The PDK used here is ASAP7 with modified .lib files: the timing, capacitance and power values were changed, while the .lef, .gds and wire RC files are unchanged. All results below are for the modified .lib, and differ from what the original PDK gives.

===== src/rtl/bmp_stream_parser.sv =====
// Streaming reader for 24-bpp uncompressed BMP files: parses the 54-byte header and emits {R,G,B}
// pixels with row/frame markers. Define BMP_HDR_CHECK_EN to reject unsupported headers via o_err.
`timescale 1ns/1ps
module bmp_stream_parser #(
   parameter int unsigned MAX_W = 4096,
   parameter int unsigned MAX_H = 4096
) (
   input  logic        clk,
   input  logic        rst_n,
   input  logic        i_start,
   input  logic [7:0]  i_byte,
   input  logic        i_valid,
   output logic        o_ready,
   output logic [23:0] o_pix,
   output logic        o_pix_valid,
   input  logic        i_pix_ready,
   output logic        o_sol,
   output logic        o_eol,
   output logic        o_eof,
   output logic [15:0] o_width,
   output logic [15:0] o_height,
   output logic        o_hdr_done,
   output logic        o_err,
   output logic        o_busy
);

   typedef enum logic [2:0] {IDLE, HDR, SKIP, PIX, OUT, PAD, DONE, ERR} state_t;
   state_t state, stateNext;

   logic [5:0]  hdrCnt;
   logic [31:0] skipCnt;
   logic [15:0] colCnt, rowCnt;
   logic [1:0]  byteIdx, padCnt, padLen;
   logic        solQ, eolQ, eofQ, hdrDone;
   logic [31:0] offBits;
   logic [15:0] width, height;
   logic [7:0]  blue, green;
   logic        take, hdrLast, hdrBad, skipNeeded, skipLast, emptyImg, padLast, pixLast;

`ifdef BMP_HDR_CHECK_EN
   logic [15:0]        bfType, planes, bitCount, widthHi, heightHi;
   logic [31:0]        compression, widthFull;
   logic signed [31:0] heightFull;

   assign widthFull  = {widthHi, width};
   assign heightFull = signed'({heightHi, height});
   assign hdrBad = (bfType != 16'h4D42) || (planes != 16'd1) || (bitCount != 16'd24) ||
                   (compression != 32'd0) || (offBits < 32'd54) ||
                   (widthFull == 32'd0) || (widthFull > MAX_W) ||
                   (heightFull <= 0) || ($unsigned(heightFull) > MAX_H);
   assign o_err  = (state == ERR);
`else
   assign hdrBad = 1'b0;
   assign o_err  = 1'b0;
`endif

   // Handshake and per-state terminal conditions; i_start overrides any byte transfer
   assign o_ready    = !i_start && (state inside {HDR, SKIP, PIX, PAD});
   assign take       = i_valid && o_ready;
   assign hdrLast    = (state == HDR) && take && (hdrCnt == 6'd53);
   assign skipNeeded = offBits > 32'd54;
   assign skipLast   = take && (skipCnt == offBits - 32'd55);
   assign emptyImg   = (width == 16'd0) || (height == 16'd0);
   assign padLen     = width[1:0];
   assign padLast    = take && (padCnt == padLen - 2'd1);
   assign pixLast    = take && (byteIdx == 2'd2);

   always_ff @(posedge clk or negedge rst_n) begin
      if (!rst_n) state <= IDLE;
      else        state <= stateNext;
   end

   always_comb begin
      stateNext = state;
      if (i_start) begin
         stateNext = HDR;
      end else begin
         case (state)
            HDR: if (hdrLast) begin
               if (hdrBad)          stateNext = ERR;
               else if (skipNeeded) stateNext = SKIP;
               else if (emptyImg)   stateNext = DONE;
               else                 stateNext = PIX;
            end
            SKIP: if (skipLast) stateNext = emptyImg ? DONE : PIX;
            PIX:  if (pixLast)  stateNext = OUT;
            OUT:  if (i_pix_ready) begin
               if (!eolQ)              stateNext = PIX;
               else if (padLen != 0)   stateNext = PAD;
               else if (eofQ)          stateNext = DONE;
               else                    stateNext = PIX;
            end
            PAD:  if (padLast) stateNext = eofQ ? DONE : PIX;
            default: ;
         endcase
      end
   end

   always_ff @(posedge clk or negedge rst_n) begin
      if (!rst_n) begin
         hdrCnt  <= '0;
         skipCnt <= '0;
         colCnt  <= '0;
         rowCnt  <= '0;
         byteIdx <= '0;
         padCnt  <= '0;
         solQ    <= 1'b0;
         eolQ    <= 1'b0;
         eofQ    <= 1'b0;
         hdrDone <= 1'b0;
         o_pix   <= '0;
      end else if (i_start) begin
         hdrCnt  <= '0;
         skipCnt <= '0;
         colCnt  <= '0;
         rowCnt  <= '0;
         byteIdx <= '0;
         padCnt  <= '0;
         solQ    <= 1'b0;
         eolQ    <= 1'b0;
         eofQ    <= 1'b0;
         hdrDone <= 1'b0;
      end else begin
         if ((state == HDR) && take) hdrCnt <= hdrCnt + 6'd1;
         if (hdrLast && !hdrBad) hdrDone <= 1'b1;
         if ((state == SKIP) && take) skipCnt <= skipCnt + 32'd1;
         if (state == PIX && take) begin
            if (byteIdx == 2'd2) begin
               byteIdx <= 2'd0;
               o_pix   <= {i_byte, green, blue};
               solQ    <= (colCnt == 16'd0);
               eolQ    <= (colCnt == width - 16'd1);
               eofQ    <= (colCnt == width - 16'd1) && (rowCnt == height - 16'd1);
            end else begin
               byteIdx <= byteIdx + 2'd1;
            end
         end
         if ((state == OUT) && i_pix_ready) begin
            if (eolQ) begin
               colCnt <= 16'd0;
               rowCnt <= rowCnt + 16'd1;
            end else begin
               colCnt <= colCnt + 16'd1;
            end
         end
         if ((state == PAD) && take) padCnt <= padLast ? 2'd0 : padCnt + 2'd1;
      end
   end

   // Header fields and partial pixel bytes are pure data: captured on transfer, never reset
   always_ff @(posedge clk) begin
      if ((state == HDR) && take) begin
         case (hdrCnt)
            6'd10: offBits[7:0]   <= i_byte;
            6'd11: offBits[15:8]  <= i_byte;
            6'd12: offBits[23:16] <= i_byte;
            6'd13: offBits[31:24] <= i_byte;
            6'd18: width[7:0]     <= i_byte;
            6'd19: width[15:8]    <= i_byte;
            6'd22: height[7:0]    <= i_byte;
            6'd23: height[15:8]   <= i_byte;
`ifdef BMP_HDR_CHECK_EN
            6'd0:  bfType[7:0]        <= i_byte;
            6'd1:  bfType[15:8]       <= i_byte;
            6'd20: widthHi[7:0]       <= i_byte;
            6'd21: widthHi[15:8]      <= i_byte;
            6'd24: heightHi[7:0]      <= i_byte;
            6'd25: heightHi[15:8]     <= i_byte;
            6'd26: planes[7:0]        <= i_byte;
            6'd27: planes[15:8]       <= i_byte;
            6'd28: bitCount[7:0]      <= i_byte;
            6'd29: bitCount[15:8]     <= i_byte;
            6'd30: compression[7:0]   <= i_byte;
            6'd31: compression[15:8]  <= i_byte;
            6'd32: compression[23:16] <= i_byte;
            6'd33: compression[31:24] <= i_byte;
`endif
            default: ;
         endcase
      end
      if ((state == PIX) && take) begin
         if (byteIdx == 2'd0) blue  <= i_byte;
         if (byteIdx == 2'd1) green <= i_byte;
      end
   end

   assign o_pix_valid = (state == OUT);
   assign o_sol       = solQ && o_pix_valid;
   assign o_eol       = eolQ && o_pix_valid;
   assign o_eof       = eofQ && o_pix_valid;
   assign o_hdr_done  = hdrDone;
   assign o_width     = hdrDone ? width  : 16'd0;
   assign o_height    = hdrDone ? height : 16'd0;
   assign o_busy      = !(state inside {IDLE, DONE, ERR});

endmodule


===== config.mk =====
export PLATFORM = asap7
export DESIGN_NAME = bmp_stream_parser
export DESIGN_NICKNAME = d
export VERILOG_FILES = /design/src/rtl/bmp_stream_parser.sv
export SDC_FILE = /design/constraint.sdc
export NUM_CORES = 1
export LEC_CHECK = 0
export ABC_AREA = 1
export BUFFER_PORTS_ARGS = -buffer_cell BUFx2_ASAP7_75t_R
export CORE_MARGIN = 2
export CORE_UTILIZATION = 45
export CORNER = TC
export DETAILED_ROUTE_END_ITERATION = 12
export SYNTH_ARGS = -nofsm -noshare
export SYNTH_HDL_FRONTEND = slang
export SYNTH_SLANG_ARGS = --single-unit
export TC_NLDM_LIB_FILES = /design/modified/asap7sc7p5t_AO_RVT_TT_nldm_211120.lib /design/modified/asap7sc7p5t_INVBUF_RVT_TT_nldm_220122.lib /design/modified/asap7sc7p5t_OA_RVT_TT_nldm_211120.lib /design/modified/asap7sc7p5t_SIMPLE_RVT_TT_nldm_211120.lib /design/modified/asap7sc7p5t_SEQ_RVT_TT_nldm_220123.lib

===== constraint.sdc =====
# times in ps, capacitances in fF
create_clock -name clk -period 700 [get_ports clk]
set_clock_uncertainty 15 [all_clocks]
set_input_delay 70 -clock clk [delete_from_list [all_inputs] [get_ports clk]]
set_output_delay 70 -clock clk [all_outputs]
set_load 5 [all_outputs]

===== asap7_excerpts/config.mk =====
# Some lines of asap7/config.mk
# A value set with ?= is a default, which the design's own settings replace.
export DONT_USE_CELLS          = *x1p*_ASAP7* *xp*_ASAP7*
export DONT_USE_CELLS          += SDF* ICG*
export IO_PLACER_H             ?= M4
export IO_PLACER_V             ?= M5
export MIN_ROUTING_LAYER       ?= M2
export MIN_CLK_ROUTING_LAYER   ?= M4
export MAX_ROUTING_LAYER       ?= M7

===== asap7_excerpts/tech.lef =====
# Some lines of asap7/lef/asap7_tech_1x_201209.lef
LAYER M1
  TYPE ROUTING ;
  DIRECTION VERTICAL ;
  PITCH 0.036 ;
  WIDTH 0.018 ;
END M1
LAYER M2
  TYPE ROUTING ;
  DIRECTION HORIZONTAL ;
  WIDTH 0.018 ;
  PITCH 0.045 0.036 ;
END M2
LAYER M3
  TYPE ROUTING ;
  DIRECTION VERTICAL ;
  PITCH 0.036 ;
  WIDTH 0.018 ;
END M3
LAYER M4
  TYPE ROUTING ;
  DIRECTION HORIZONTAL ;
  PITCH 0.048 ;
  WIDTH 0.024 ;
END M4
LAYER M5
  TYPE ROUTING ;
  DIRECTION VERTICAL ;
  PITCH 0.048 ;
  WIDTH 0.024 ;
END M5
LAYER M6
  TYPE ROUTING ;
  DIRECTION HORIZONTAL ;
  PITCH 0.064 ;
  WIDTH 0.032 ;
END M6
LAYER M7
  TYPE ROUTING ;
  DIRECTION VERTICAL ;
  PITCH 0.064 ;
  WIDTH 0.032 ;
  TYPE ROUTING ;
  DIRECTION VERTICAL ;
END M7
# Some lines of asap7/lef/asap7sc7p5t_28_R_1x_220121a.lef
SITE asap7sc7p5t
  CLASS CORE ;
  SIZE 0.054 BY 0.270 ;
END asap7sc7p5t

===== asap7_excerpts/setRC.tcl =====
# Some lines of asap7/setRC.tcl
# kohm/um and fF/um, for estimates until the routed wires are extracted.
set_layer_rc -layer M2 -resistance 4.62311E-02 -capacitance 1.84542E-01
set_layer_rc -layer M3 -resistance 3.63251E-02 -capacitance 1.53955E-01
set_layer_rc -layer M4 -resistance 2.03083E-02 -capacitance 1.89434E-01
set_layer_rc -layer M5 -resistance 1.93005E-02 -capacitance 1.71593E-01
set_layer_rc -layer M6 -resistance 1.18619E-02 -capacitance 1.76146E-01
set_layer_rc -layer M7 -resistance 1.25311E-02 -capacitance 1.47030E-01
set_wire_rc -signal -resistance 3.23151E-02 -capacitance 1.73323E-01
set_wire_rc -clock -resistance 5.13971E-02 -capacitance 1.44549E-01

===== asap7_excerpts/modified/cells.lib =====
/* Modified .lib (not the original ASAP7 values) */
/* Excerpt of the modified library that the flow read. Cells: for some kinds of gate, the type with
   the most total area after synthesis of run 1. It also covers part of the worst setup path after
   layout of run 1. Delay tables are given for some arcs of that path, cut to the rows and columns
   near its slews and loads. Further tables are examples, with their first few index points only.
   All files have the units and conditions of the first. Everything else is left out. */
/* /design/modified/asap7sc7p5t_AO_RVT_TT_nldm_211120.lib (modified) */
library (asap7sc7p5t_AO_RVT_TT_nldm_211120) {
  delay_model : table_lookup;
  capacitive_load_unit (1,ff);
  leakage_power_unit : "1pW";
  time_unit : "1ps";
  voltage_unit : "1V";
  nom_voltage : 0.7;
  lu_table_template (delay_template_7x7_x1) {
    variable_1 : input_net_transition;
    variable_2 : total_output_net_capacitance;
  }
  cell (AO21x1_ASAP7_75t_R) {
    area : 0.08748;
    leakage_power () {
      value : 74.0131;
    }
    pin (Y) {
      direction : output;
      function : "(A1 * A2) + (B)";
      timing () {
        related_pin : "A1";
        timing_sense : positive_unate;
        timing_type : combinational;
        cell_rise (delay_template_7x7_x1) {
          index_1 ("5, 10, 20");
          index_2 ("0.72, 1.44");
          values ( \
            "12.9579, 15.5013", \
            "13.819, 16.361", \
            "15.4005, 17.9453" \
          );
        }
      }
    }
    pin (A1) {
      direction : input;
      capacitance : 0.511543;
    }
    pin (A2) {
      direction : input;
      capacitance : 0.524418;
    }
    pin (B) {
      direction : input;
      capacitance : 0.525078;
    }
  }
}
/* /design/modified/asap7sc7p5t_INVBUF_RVT_TT_nldm_220122.lib (modified) */
library (asap7sc7p5t_INVBUF_RVT_TT_nldm_211120) {
  lu_table_template (delay_template_7x7_x1) {
    variable_1 : input_net_transition;
    variable_2 : total_output_net_capacitance;
  }
  cell (BUFx2_ASAP7_75t_R) {
    area : 0.0729;
    leakage_power () {
      value : 111.869;
    }
    pin (Y) {
      direction : output;
      function : "A";
      timing () {
        related_pin : "A";
        timing_sense : positive_unate;
        timing_type : combinational;
        cell_rise (delay_template_7x7_x1) {
          index_1 ("5, 10");
          index_2 ("23.04, 46.08");
          values ( \
            "48.7783, 85.2608", \
            "50.1746, 86.6616" \
          );
        }
        cell_fall (delay_template_7x7_x1) {
          index_1 ("10, 20");
          index_2 ("2.88, 5.76");
          values ( \
            "18.5798, 22.7905", \
            "21.4553, 25.6124" \
          );
        }
      }
    }
    pin (A) {
      direction : input;
      capacitance : 0.36331;
    }
  }
  cell (INVx1_ASAP7_75t_R) {
    area : 0.04374;
    leakage_power () {
      value : 35.2996;
    }
    pin (Y) {
      direction : output;
      function : "!A";
      timing () {
        related_pin : "A";
        timing_sense : negative_unate;
        timing_type : combinational;
        cell_fall (delay_template_7x7_x1) {
          index_1 ("80, 160");
          index_2 ("11.52, 23.04");
          values ( \
            "48.9861, 75.7138", \
            "66.333, 96.8335" \
          );
        }
      }
    }
    pin (A) {
      direction : input;
      capacitance : 0.483544;
    }
  }
}
/* /design/modified/asap7sc7p5t_OA_RVT_TT_nldm_211120.lib (modified) */
library (asap7sc7p5t_OA_RVT_TT_nldm_211120) {
  lu_table_template (delay_template_7x7_x1) {
    variable_1 : input_net_transition;
    variable_2 : total_output_net_capacitance;
  }
  cell (OA21x2_ASAP7_75t_R) {
    area : 0.10206;
    leakage_power () {
      value : 138.701;
    }
    pin (Y) {
      direction : output;
      function : "(A1 * B) + (A2 * B)";
      timing () {
        related_pin : "A1";
        timing_sense : positive_unate;
        timing_type : combinational;
        cell_rise (delay_template_7x7_x1) {
          index_1 ("5, 10, 20");
          index_2 ("1.44, 2.88");
          values ( \
            "25.4522, 29.9024", \
            "27.2874, 31.7345", \
            "31.2819, 35.6615" \
          );
        }
      }
    }
    pin (A1) {
      direction : input;
      capacitance : 0.465935;
    }
    pin (A2) {
      direction : input;
      capacitance : 0.491308;
    }
    pin (B) {
      direction : input;
      capacitance : 0.481029;
    }
  }
}
/* /design/modified/asap7sc7p5t_SIMPLE_RVT_TT_nldm_211120.lib (modified) */
library (asap7sc7p5t_SIMPLE_RVT_TT_nldm_211120) {
  lu_table_template (delay_template_7x7_x1) {
    variable_1 : input_net_transition;
    variable_2 : total_output_net_capacitance;
  }
  power_lut_template (power_template_7x7_x1) {
    variable_1 : input_transition_time;
    variable_2 : total_output_net_capacitance;
  }
  cell (AND2x2_ASAP7_75t_R) {
    area : 0.08748;
    pin (Y) {
      direction : output;
      function : "(A * B)";
      timing () {
        related_pin : "A";
        timing_sense : positive_unate;
        timing_type : combinational;
        cell_fall (delay_template_7x7_x1) {
          index_1 ("80, 160");
          index_2 ("1.44, 2.88, 5.76");
          values ( \
            "53.3522, 57.7181, 64.8184", \
            "71.1511, 75.9833, 83.5177" \
          );
        }
      }
    }
    pin (A) {
      direction : input;
      capacitance : 0.449493;
    }
    pin (B) {
      direction : input;
      capacitance : 0.489479;
    }
  }
  cell (AND3x1_ASAP7_75t_R) {
    area : 0.08748;
    leakage_power () {
      value : 73.5548;
    }
    pin (Y) {
      direction : output;
      function : "(A * B * C)";
    }
    pin (A) {
      direction : input;
      capacitance : 0.548472;
    }
    pin (B) {
      direction : input;
      capacitance : 0.514304;
    }
    pin (C) {
      direction : input;
      capacitance : 0.51363;
    }
  }
  cell (NAND2x1_ASAP7_75t_R) {
    area : 0.08748;
    leakage_power () {
      value : 97.622;
    }
    pin (Y) {
      direction : output;
      function : "(!A) + (!B)";
      timing () {
        related_pin : "A";
        timing_sense : negative_unate;
        timing_type : combinational;
        cell_rise (delay_template_7x7_x1) {
          index_1 ("5, 10, 20");
          index_2 ("0.72, 1.44, 2.88");
          values ( \
            "7.99037, 10.2728, 14.7246", \
            "9.31123, 11.6686, 16.1055", \
            "12.128, 14.441, 18.9328" \
          );
        }
      }
      internal_power () {
        related_pin : "B";
        rise_power (power_template_7x7_x1) {
          index_1 ("5, 10");
          index_2 ("0.72, 1.44, 2.88");
          values ( \
            "0.0969475, 0.100804, 0.103928", \
            "0.0931335, 0.096155, 0.09965" \
          );
        }
      }
    }
    pin (A) {
      direction : input;
      capacitance : 0.752539;
    }
    pin (B) {
      direction : input;
      capacitance : 0.752652;
    }
  }
  cell (NOR2x1_ASAP7_75t_R) {
    area : 0.08748;
    leakage_power () {
      value : 45.9552;
    }
    pin (Y) {
      direction : output;
      function : "(!A * !B)";
      timing () {
        related_pin : "A";
        timing_sense : negative_unate;
        timing_type : combinational;
        cell_rise (delay_template_7x7_x1) {
          index_1 ("5, 10, 20");
          index_2 ("0.72, 1.44, 2.88");
          values ( \
            "8.73638, 11.3774, 16.5801", \
            "10.1517, 12.8136, 18.0434", \
            "12.3989, 15.3609, 20.6188" \
          );
        }
      }
      internal_power () {
        related_pin : "B";
        rise_power (power_template_7x7_x1) {
          index_1 ("5, 10");
          index_2 ("0.72, 1.44, 2.88");
          values ( \
            "0.212115, 0.216272, 0.21926", \
            "0.205391, 0.211787, 0.213561" \
          );
        }
      }
    }
    pin (A) {
      direction : input;
      capacitance : 0.921251;
    }
    pin (B) {
      direction : input;
      capacitance : 0.935806;
    }
  }
  cell (OR3x1_ASAP7_75t_R) {
    area : 0.08748;
    leakage_power () {
      value : 62.2355;
    }
    pin (Y) {
      direction : output;
      function : "(A) + (B) + (C)";
      timing () {
        related_pin : "A";
        timing_sense : positive_unate;
        timing_type : combinational;
        cell_rise (delay_template_7x7_x1) {
          index_1 ("5, 10, 20");
          index_2 ("0.72, 1.44, 2.88");
          values ( \
            "18.0944, 22.2564, 30.1658", \
            "20.3733, 24.5275, 32.4493", \
            "24.2833, 28.4475, 36.3781" \
          );
        }
      }
    }
    pin (A) {
      direction : input;
      capacitance : 0.538273;
    }
    pin (B) {
      direction : input;
      capacitance : 0.503286;
    }
    pin (C) {
      direction : input;
      capacitance : 0.503547;
    }
  }
  cell (TIEHIx1_ASAP7_75t_R) {
    area : 0.04374;
    leakage_power () {
      value : 0.692698;
    }
    pin (H) {
      direction : output;
      function : "1";
    }
  }
  cell (XOR2x2_ASAP7_75t_R) {
    area : 0.16038;
    leakage_power () {
      value : 177.078;
    }
    pin (Y) {
      direction : output;
      function : "(A * !B) + (!A * B)";
      timing () {
        related_pin : "A";
        timing_sense : positive_unate;
        timing_type : combinational;
        when : "!B";
        cell_rise (delay_template_7x7_x1) {
          index_1 ("5, 10");
          index_2 ("1.44, 2.88");
          values ( \
            "26.8769, 31.4351", \
            "28.2844, 32.8394" \
          );
        }
      }
    }
    pin (A) {
      direction : input;
      capacitance : 0.635378;
    }
    pin (B) {
      direction : input;
      capacitance : 0.670701;
    }
  }
}
/* /design/modified/asap7sc7p5t_SEQ_RVT_TT_nldm_220123.lib (modified) */
library (asap7sc7p5t_SEQ_RVT_TT_nldm_220123) {
  lu_table_template (delay_template_7x7) {
    variable_1 : input_net_transition;
    variable_2 : total_output_net_capacitance;
  }
  power_lut_template (passive_power_template_7x1) {
    variable_1 : input_transition_time;
  }
  cell (DFFASRHQNx1_ASAP7_75t_R) {
    area : 0.37908;
    leakage_power () {
      value : 239.501;
    }
    pin (QN) {
      direction : output;
      function : "IQN";
      timing () {
        related_pin : "CLK";
        timing_sense : non_unate;
        timing_type : rising_edge;
        cell_rise (delay_template_7x7) {
          index_1 ("5, 10");
          index_2 ("0.72, 1.44");
          values ( \
            "45.1317, 49.6959", \
            "46.6494, 51.2121" \
          );
        }
      }
    }
    pin (CLK) {
      direction : input;
      capacitance : 0.36569;
      internal_power () {
        when : "(!D * !RESETN * !SETN * !QN)";
        rise_power (passive_power_template_7x1) {
          index_1 ("5, 10, 20");
          values ( \
            "0.234972, 0.232415, 0.228121" \
          );
        }
      }
    }
    pin (D) {
      direction : input;
      capacitance : 0.443726;
    }
    pin (RESETN) {
      direction : input;
      capacitance : 0.584434;
    }
    pin (SETN) {
      direction : input;
      capacitance : 0.852766;
    }
    ff (IQN,IQNN) {
      clear : "!SETN";
      clocked_on : "CLK";
      next_state : "!D";
      preset : "!RESETN";
    }
  }
}

The following results are with the modified .lib, not the original.
* The excerpt's cells in the synthesized netlist of run 1
** Cells by type
- DFFASRHQNx1 :: number 105, area of all instances 39.803 um^2
- NAND2x1 :: number 286, area of all instances 25.019 um^2
- NOR2x1 :: number 209, area of all instances 18.283 um^2
- AO21x1 :: number 172, area of all instances 15.047 um^2
- INVx1 :: number 274, area of all instances 11.985 um^2
- XOR2x2 :: number 27, area of all instances 4.330 um^2
- BUFx2 :: number 58, area of all instances 4.228 um^2
- AND3x1 :: number 37, area of all instances 3.237 um^2
- OA21x2 :: number 21, area of all instances 2.143 um^2
- OR3x1 :: number 12, area of all instances 1.050 um^2
- AND2x2 :: number 7, area of all instances 0.612 um^2
- TIEHIx1 :: number 1, area of all instances 0.044 um^2
- types not in the excerpt (37) :: number 336, area of all instances 59.749 um^2
- total :: number 1545, area of all instances 185.530 um^2

* Cell delays on the worst setup path of the routed design of run 1
Loads are pin plus wire capacitance. Wire resistance can move a delay away from a plain table lookup.
** Start of the path
- Kind :: input -> output
- Arrival at the input port :: 70.0 ps
** Arcs
- BUFx2 :: pins A->Y, edge in and out rise->rise, input wire delay 0.0 ps, input transition 0.1 ps, output load 37.26 fF, cell delay 61.7 ps
- INVx1 :: pins A->Y, edge in and out rise->fall, input wire delay 14.4 ps, input transition 153.0 ps, output load 22.18 fF, cell delay 89.2 ps
- AND2x2 :: pins A->Y, edge in and out fall->fall, input wire delay 3.7 ps, input transition 135.7 ps, output load 0.41 fF, cell delay 62.4 ps
- BUFx2 :: pins A->Y, edge in and out fall->fall, input wire delay 0.0 ps, input transition 14.5 ps, output load 5.47 fF, cell delay 23.0 ps
** At the end point
- Data arrival time :: 325.6 ps
- Required time :: 615.0 ps
- Slack :: 289.4 ps

The following results are with the modified .lib, not the original.
==> impl_metrics.yaml, run 1 <==
routing:
  drtPass1Iterations: 4
  wl_m4_um: 221
  drt_iter0_markers: 253
  ant_nets: 0
  post-route-drc-count: 0
  routed_via_density: 6.71
  drt-m2-wl_mm: 1.50
  via_count: 12305
  wirelength_mm: 3.83
  route.m3.wl_mm: 2.00
  avgRoutedWirePerCell_um: 2.09
synthesis:
  synth.distinct_cells: 49
  synth_xor_area_share_pct: 2.95
  synth_top_area_cell: "DFFASRHQNx1"
  synth_comb_area_leader: "simple AND/OR/NAND/NOR gates"
  synth_top_area_share_pct: 21.5
  ys.flop_type: "DFFASRHQNx1"
  async_reset_ff_share_pct: 56.8
  synth_cells: 1545
  syn_area_um2: 186
  yosys-top-cells-count: "NAND2x1, INVx1, NOR2x1"
  synth-compound-area-share_pct: 14.3
  synth.most_common_cell: "NAND2x1"
  synth.area.top_cells: "DFFASRHQNx1, NAND2x1, DFFHQNx1"
  ys_ff_latch: 185
  syn_area_per_cell_um2: 0.120
  yosysSeqAreaShare_pct: 34.0
  synth-adder-area-share_pct: 0
  yosysWarnings: 1
  yosys.area_share.simple_pct: 38.4
place:
  finalWeightedCongestion: 0.572
  placed_cells: 1801
  dp_hpwl_mm: 2.94
  portBuffers: 75
final_layout:
  n_antenna_cell: 0
  fin_cells: 1833
  nets: 1685
  area_delta_synth_final_pct: 8.41
  final_layout_size_suffix_gt1_share_pct: 13.4
  fill_cells: 2189
setup_path:
  rrSetupSlack_ps: 342
  required_ps: 615
  cp.arrival_ps: 326
  crit_path_end_kind: "output port"
  reg2reg_depth: 8
  r2r_end: "offBits[18]"
  worstSetupPathType: "in2out"
  worst_setup_path_start_kind: "input pin"
  crit_fanout: 36
  r2r-start: "state[0]"
run:
  maxCapViolations: 0
timing:
  max_slew_margin_pct: 34.1
  period_share_pct: 58.7
  finalHoldViolCount: 0
  fmax_ghz: 2.44
  setup_tns_ps: 0
  final-max-slew-violation-count: 0
  rsz0062_at_grt: "false"
  min_period_ps: 411
  worstMarginPinSlew_ps: 211
  finalSetupViolCount: 0
cts:
  max-clock-path-buffers: 2
  cts_buffers: 17
  clkLatencyLatePin_ps: 65
  hold_buffers: 0
  cts_tree: "built"
  clkSinkCount: 185
  htree_levels: 4
  postCtsSetupBuffers: 0
  cts_resized: 0
  path_clk_slew_ps: 13
  clockRootBuffer: "BUFx4"
global_route:
  grt_max_degree: 106
  overflow: 0
  grt_pass1_wl_mm: 5.94
  grt_usage_pct: 8.00
  grt_pass1_vias: 11274
min_path:
  hold_path.class: "in2async"
power:
  vdd_drop_max_v: 0.00126
  powerDensity_mw_per_mm2: 2720
  leakagePower_nw: 130
run_status:
  status: "completed"
floorplanning:
  start_util_pct: 45.9
  fp.dieH_um: 24.3
  die_x_um: 24.3
  rows: 74
  core_area_um2: 405
  dieArea_um2: 591
  io_pins: 77
-- power by group --
part           switching (mW)  internal [mW]
registers              0.0170          0.237
logic                  0.0699         0.0324
clock network           0.118         0.0718
total                   0.205          0.342
-- metrics by stage --
stage | util (%) | instance area (um2) | total power, mW | worst slack (ps) | hold slack [ps]
final | 49.7 | 201 | 0.547 | 289 | 10.2
after global routing | 49.7 | 201 | 0.571 | 278 | 4.29
after CTS | 49.7 | 201 | 0.552 | 290 | 7.29
after detailed placement | 48.0 | 194 | 0.363 | 277 | 37.7
after global placement | 48.0 | 194 | 0.362 | 285 | 37.4
after floorplan | - | 190 | 0.344 | 391 | 34.3
-- per-layer routing --
metal / part of all wire, % / GRT usage [%] / vias to the layer above
M1: - / - / 4916
M2: 39 / 17.4 / 6886
M3: 52 / 17.1 / 407
M4: 5.8 / 2.14 / 96
M5: 2.8 / 2.13 / 0
M6: 0 / 0 / 0
M7: 0 / 0 / -
-- cell type report --
class	count	area (um2)	area share [%]
multi-input cells	998	103	51.4
flip-flops and latches	185	63.1	31.4
inverters	285	12.7	6.32
repair buffers	79	6.05	3.01
tie cells	106	4.64	2.31
well taps	148	4.32	2.15
clock buffers	18	3.48	1.73
clock inverters	14	3.48	1.73
-- registers in the layout, indices dropped and copies added, names as in the netlist, 6 cells and up --
name / cells
offBits: 32
skipCnt: 32
o_pix: 24
colCnt: 16
height: 16
rowCnt: 16
width: 16
blue: 8
green: 8
hdrCnt: 6
-- worst max-delay path: stages --
cell	delay, ps
BUFx2	62
INVx1	89
AND2x2	62
BUFx2	23
-- logic make-up after synthesis --
kind of cell,count (synthesis)
other,2
buffers and inverters,360
AND/OR/NAND/NOR,701
flip-flops,185
AO/OA/AOI/OAI,263
XOR/XNOR,34
-- layout by cell type (no fill, tap or decap), drive strengths merged --
master     synthesis  layout
NAND2            304     304
INV              285     290
NOR2             217     217
AO21             172     172
DFFASRHQN        105     105
TIEHI              1     105
BUF               75      97
NAND3             94      94
DFFHQN            80      80
AND3              39      39
AOI21             34      34
XOR2              29      29
OA21              21      21
AND4              12      12
OR3               12      12
OAI21             11      11
AOI211            10      10
CKINVDC            0       9
AND2               8       8
NOR3               7       7
XNOR2              5       5
AND5               4       4
OA211              3       3
AO32               3       3
AO221              3       3
OR2                2       2
AO31               2       2
AOI221             2       2
AO22               1       1
OR4                1       1
AOI22              1       1
OR5                1       1
TIELO              1       1
-- worst max-delay path by stage --
stage	end	from
after detailed placement	offBits[18]	i_start
after CTS	o_ready	i_start
after global routing	o_ready	i_start
after global placement	offBits[21]	i_start
final	o_ready	i_start
after floorplan	colCnt[9]	state[1]
(Power assumes the default switching activity.)
==> run 2, diff against run 1 <==
--- a/config.mk
+++ b/config.mk
@@ -11,6 +11,7 @@
 export CORE_UTILIZATION = 45
 export CORNER = TC
 export DETAILED_ROUTE_END_ITERATION = 12
+export PLACE_DENSITY = 0.66
 export SYNTH_ARGS = -nofsm -noshare
 export SYNTH_HDL_FRONTEND = slang
 export SYNTH_SLANG_ARGS = --single-unit
==> constraint.sdc (replaced) <==
# times in ps, capacitances in fF
create_clock -name clk -period 340 [get_ports clk]
set_clock_uncertainty 15 [all_clocks]
set_input_delay 34 -clock clk [delete_from_list [all_inputs] [get_ports clk]]
set_output_delay 34 -clock clk [all_outputs]
set_load 5 [all_outputs]
The following results are with the modified .lib, not the original.
==> impl_metrics.yaml, run 2 (same netlist as run 1, synthesis figures left out) <==
setup_path:
  crit_fanout: 7
  critical-path-slowest-cell: "DFFHQNx1"
  worstSetupPathType: "reg2reg"
  cp.arrival_ps: 359
  critPathTopFamily: "simple AND/OR/NAND/NOR gates"
  path_common_cell: "NAND2x1"
  crit_chain: "INVx1 -> NAND3x1 -> NAND2x1 -> NAND2x2 -> NAND2x1 -> INVx2 -> NAND2x1 -> AOI21x1 -> NOR2x1 -> NAND2x1 -> NOR2x1 -> NAND2x1 -> NOR2x1 -> NAND3x1 -> NAND2x1 -> NAND2x2 -> NAND2x1 -> NAND2x2"
  worst_setup_path_start_kind: "flop"
  required_ps: 375
  crit_path_end_kind: "flop"
  cp.buffers_inverters: 2
  cpPeakStageDelay_ps: 48
cts:
  clockRootBuffer: "BUFx4"
  max-clock-path-buffers: 2
  clkLatencyLatePin_ps: 64
  cts_buffers: 17
  htree_levels: 4
  path_clk_slew_ps: 14
  postCtsSetupBuffers: 0
  cts_tree: "built"
  clkSinkCount: 185
floorplanning:
  dieArea_um2: 591
  start_util_pct: 45.9
  core_area_um2: 405
  fp.dieH_um: 24.3
  io_pins: 77
  die_x_um: 24.3
  rows: 74
min_path:
  hold_path.class: "in2reg"
timing:
  worstMarginPinSlew_ps: 243
  hold_ws_ps: 5.05
  fmax_ghz: 3.09
  finalHoldViolCount: 0
  rsz0062_at_grt: "false"
  setup_tns_ps: 0
  max_slew_margin_pct: 24.0
  min_period_ps: 324
  final-max-slew-violation-count: 0
  finalSetupViolCount: 0
  period_share_pct: 95.2
  setup_ws_ps: 16.2
place:
  portBuffers: 75
  finalWeightedCongestion: 0.582
  dp_hpwl_mm: 2.95
  placed_area_um2: 198
  place_ws_ps: 19.9
final_layout:
  fill_cells: 2127
  area_delta_synth_final_pct: 10.4
  n_antenna_cell: 0
  register_area_um2: 63.1
  final_layout_size_suffix_gt1_share_pct: 15.9
  final_common_cell: "NAND2x1"
  stdcell_area_um2: 205
  multiInputGateArea_um2: 103
  final_cell_mix: "NAND2x1, INVx1, NOR2x1"
  reg_top3: "offBits x32, skipCnt x32, o_pix x24"
  nets: 1736
routing:
  post-route-drc-count: 0
  ant_nets: 0
  routed_via_density: 6.67
  via_count: 12557
  avgRoutedWirePerCell_um: 2.06
  drtPass1Iterations: 4
  drt_iter0_markers: 282
  wirelength_mm: 3.88
global_route:
  grt_max_degree: 106
  grt_usage_pct: 8.01
  grt_pass1_wl_mm: 6.01
  overflow: 0
  grt_pass1_vias: 11567
run_status:
  status: "completed"
power:
  powerDensity_mw_per_mm2: 5440
  leakagePower_nw: 138
  vdd_drop_max_v: 0.00232
  fin_total_pwr_mw: 1.11
run:
  maxCapViolations: 0
run 2: changes by cell type in the layout (fill, tap and decap cells not counted), sizes merged:
cell	previous run	this run
BUF	97	148
INV	290	297
CKINVDC	9	2
run 2: through the flow:
step	utilization, %	cells
final	50.6	1884
after global routing	50.6	1884
after CTS	50.5	1879
after detailed placement	48.8	1824
after global placement	48.8	1824
after floorplan	-	1649
run 2: worst register-to-register path, stage delays in order, from the launching register on:
cell	delay (ps)
DFFHQNx1	48
INVx1	15
NAND3x1	23
NAND2x1	25
NAND2x2	23
NAND2x1	15
INVx2	11
NAND2x1	8
AOI21x1	11
NOR2x1	12
NAND2x1	11
NOR2x1	12
NAND2x1	10
NOR2x1	13
NAND3x1	18
NAND2x1	13
NAND2x2	11
NAND2x1	10
NAND2x2	7
run 2: final timing paths:
path	slack, ps	startpoint	depth (start not counted)	end
min in group asynchronous	8	rst_n	5	skipCnt[30]
worst max register to register	16	offBits[2]	18	state[0]
worst min register to register	38	skipCnt[15]	1	skipCnt[15]
worst max-delay path	16	offBits[2]	18	state[0]
worst min-delay path	5	i_start	4	skipCnt[13]
max in group asynchronous	224	rst_n	5	o_pix[1]
run 2: per-layer routing:
metal,routed length (um),global-route usage (%),vias up
M4,261,1.88,96
M5,92,1.89,0
M2,1440,16.9,6904
M7,0,0,-
M3,2090,17.9,540
M6,0,0,0
M1,-,-,5017
run 2: layout make-up:
cell class / count / area share [%]
Multi-Input combinational cell: 998 / 50.4
Sequential cell: 185 / 30.8
Inverter: 285 / 6.21
Timing Repair Buffer: 130 / 5.59
Tie cell: 106 / 2.26
Tap cell: 148 / 2.11
Clock buffer: 18 / 1.69
Clock inverter: 14 / 0.890
run 2: power by group:
group          total, mW  internal (mW)  switching [mW]
clock              0.368          0.142           0.227
sequential         0.525          0.490          0.0352
combinational      0.221         0.0723           0.149
total               1.11          0.703           0.411
run 2: what timing repair did:
action	CTS	global route
hold endpoints to repair	164	24
endpoints found under the setup margin	0	0
hold buffers	23	5
resized for setup	0	0
==> run 3, diff against run 2 <==
--- a/config.mk
+++ b/config.mk
@@ -5,7 +5,6 @@
 export SDC_FILE = /design/constraint.sdc
 export NUM_CORES = 1
 export LEC_CHECK = 0
-export ABC_AREA = 1
 export BUFFER_PORTS_ARGS = -buffer_cell BUFx2_ASAP7_75t_R
 export CORE_MARGIN = 2
 export CORE_UTILIZATION = 45
The following results are with the modified .lib, not the original.
==> impl_metrics.yaml, run 3 <==
final_layout:
  final_layout_size_suffix_gt1_share_pct: 43.3
  final_cell_mix: "BUFx6f, DFFASRHQNx1, TIEHIx1"
  fin_cells: 1675
  area_delta_synth_final_pct: 31.6
  nets: 1537
  reg_top3: "offBits x32, skipCnt x32, o_pix x24"
  fill_cells: 1749
  n_antenna_cell: 0
  final_core_util_pct: 60.2
  final_common_cell: "BUFx6f"
timing:
  fmax_ghz: 2.04
  period_share_pct: 144
  setup_ws_ps: -150
  rsz0062_at_grt: "true"
  worstMarginPinSlew_ps: 145
  finalHoldViolCount: 0
  max_slew_margin_pct: 54.8
  final-max-slew-violation-count: 0
  setup_tns_ps: -4459
  hold_ws_ps: 5.49
  finalSetupViolCount: 112
  min_period_ps: 490
routing:
  ant_nets: 0
  routed_via_density: 6.98
  wirelength_mm: 3.63
  avgRoutedWirePerCell_um: 2.17
  drt_iter0_markers: 222
  via_count: 11695
  drtPass1Iterations: 4
  post-route-drc-count: 0
setup_path:
  crit_path_end_kind: "flop"
  rrSetupSlack_ps: -150
  worst_setup_path_start_kind: "flop"
  cp.arrival_ps: 518
  r2r_end: "skipCnt[30]"
  reg2reg_depth: 8
  crit_fanout: 3
  r2r-start: "skipCnt[4]"
  worstSetupPathType: "reg2reg"
  required_ps: 368
cts:
  clockRootBuffer: "BUFx4"
  clkSinkCount: 185
  max-clock-path-buffers: 2
  cts_tree: "built"
  htree_levels: 4
  path_clk_slew_ps: 14
  cts_buffers: 17
  clkLatencyLatePin_ps: 62
synthesis:
  ys_ff_latch: 185
  syn_area_um2: 160
  synth_cells: 1205
  synth.area.top_cells: "DFFASRHQNx1, DFFHQNx1, NOR2x1"
  syn_area_per_cell_um2: 0.133
  yosys-top-cells-count: "NOR2x1, BUFx2, DFFASRHQNx1"
  synth-adder-area-share_pct: 0.0819
  synth_top_area_cell: "DFFASRHQNx1"
  yosys.area_share.simple_pct: 28.3
  ys.flop_type: "DFFASRHQNx1"
  async_reset_ff_share_pct: 56.8
  yosysWarnings: 1
  synth-compound-area-share_pct: 13.6
  synth_xor_area_share_pct: 11.0
  synth.most_common_cell: "NOR2x1"
  yosysSeqAreaShare_pct: 39.4
  synth_comb_area_leader: "simple AND/OR/NAND/NOR gates"
  synth.distinct_cells: 38
  synth_top_area_share_pct: 24.8
place:
  place_ws_ps: -148
  placed_cells: 1589
  finalWeightedCongestion: 0.577
  portBuffers: 75
  dp_hpwl_mm: 2.60
power:
  vdd_drop_max_v: 0.00306
  leakagePower_nw: 183
  powerDensity_mw_per_mm2: 5730
run_status:
  status: "finished, violations left"
  violations: "negative setup slack"
floorplanning:
  dieArea_um2: 523
  start_util_pct: 45.8
  fp.dieH_um: 22.9
  core_area_um2: 350
  io_pins: 77
  die_x_um: 22.9
  rows: 69
global_route:
  overflow: 0
  grt_pass1_vias: 10690
  grt_max_degree: 62
  grt_usage_pct: 8.28
  grt_pass1_wl_mm: 5.61
run:
  maxCapViolations: 0
min_path:
  whs_path_depth: 4
  min-delay-start: "i_pix_ready"
  hold_path.class: "in2reg"
  hold_end: "rowCnt[0]"
==> run 3: changes by cell type after synthesis, moves of 53 or more <==
cell	change
NAND3x1	-87
XNOR2x2	+53
NOR2x1	-85
AO21x1	-73
NAND2x1	-203
INVx1	-181
==> run 3: how the worst max path moves through the flow <==
stage,start,endpoint,depth (start not counted)
final,skipCnt[4],skipCnt[30],8
after global routing,skipCnt[4],skipCnt[30],8
after CTS,skipCnt[12],skipCnt[30],8
after detailed placement,skipCnt[12],skipCnt[30],8
after global placement,skipCnt[4],skipCnt[31],8
after floorplan,skipCnt[4],skipCnt[30],8
==> run 3: cells by family (layout without fill, tap and decap cells) <==
logic type,Yosys count,in the layout
other,2,106
flip-flops,185,185
AO/OA/AOI/OAI,211,211
buffers and inverters,204,432
AND/OR/NAND/NOR,492,492
adder cells (fa/ha/maj),1,1
XOR/XNOR,110,110
==> run 3: area by class of cell <==
| cell class | count | area (um2) | area share [%] |
|---|---|---|---|
| tap | 138 | 4.02 | 1.91 |
| clock buffer | 18 | 3.48 | 1.65 |
| multi-input combinational | 814 | 90.3 | 42.8 |
| timing repair buffer | 307 | 39.5 | 18.7 |
| clock inverter | 14 | 1.65 | 0.781 |
| sequential | 185 | 63.1 | 29.9 |
| tie | 106 | 4.64 | 2.20 |
| inverter | 93 | 4.18 | 1.98 |
==> run 3: power breakdown <==
part / total [mW] / leakage [nW] / internal (mW) / switching [mW]
clock network: 0.362 / 5.47 / 0.142 / 0.219
registers: 0.524 / 26.9 / 0.491 / 0.0328
logic: 0.322 / 151 / 0.155 / 0.167
total: 1.21 / 183 / 0.788 / 0.419
==> run 3: metrics by stage <==
stage	area, um2	total power [mW]
finish	211	1.21
global route	211	1.25
CTS	207	1.20
detailed placement	195	0.815
global placement	195	0.813
floorplan	168	0.732
==> run 3: layer usage <==
| metal | vias up | wire, um | track usage (%) |
|---|---|---|---|
| M1 | 4537 | - | - |
| M2 | 6511 | 1380 | 18.5 |
| M3 | 573 | 1920 | 17.9 |
| M4 | 74 | 257 | 1.82 |
| M5 | 0 | 68 | 1.65 |
| M6 | 0 | 0 | 0 |
| M7 | - | 0 | 0 |
==> run 3: critical path, stage by stage, from the launching register on <==
cell and delay, ps:
DFFASRHQNx1 55, OR3x1 49, OR5x1 82, OR4x1 63, OR3x1 50, OR2x2 41, OR4x1 50, XOR2x2 42
AND2x4 23
==> run 3: repair_timing <==
action,in CTS,in global routing
endpoints found under the setup margin,111,135
hold endpoints to repair,104,6
setup buffers,30,14
cloned,2,2
pin swaps,76,38
resized for setup,35,31
hold buffers,12,1
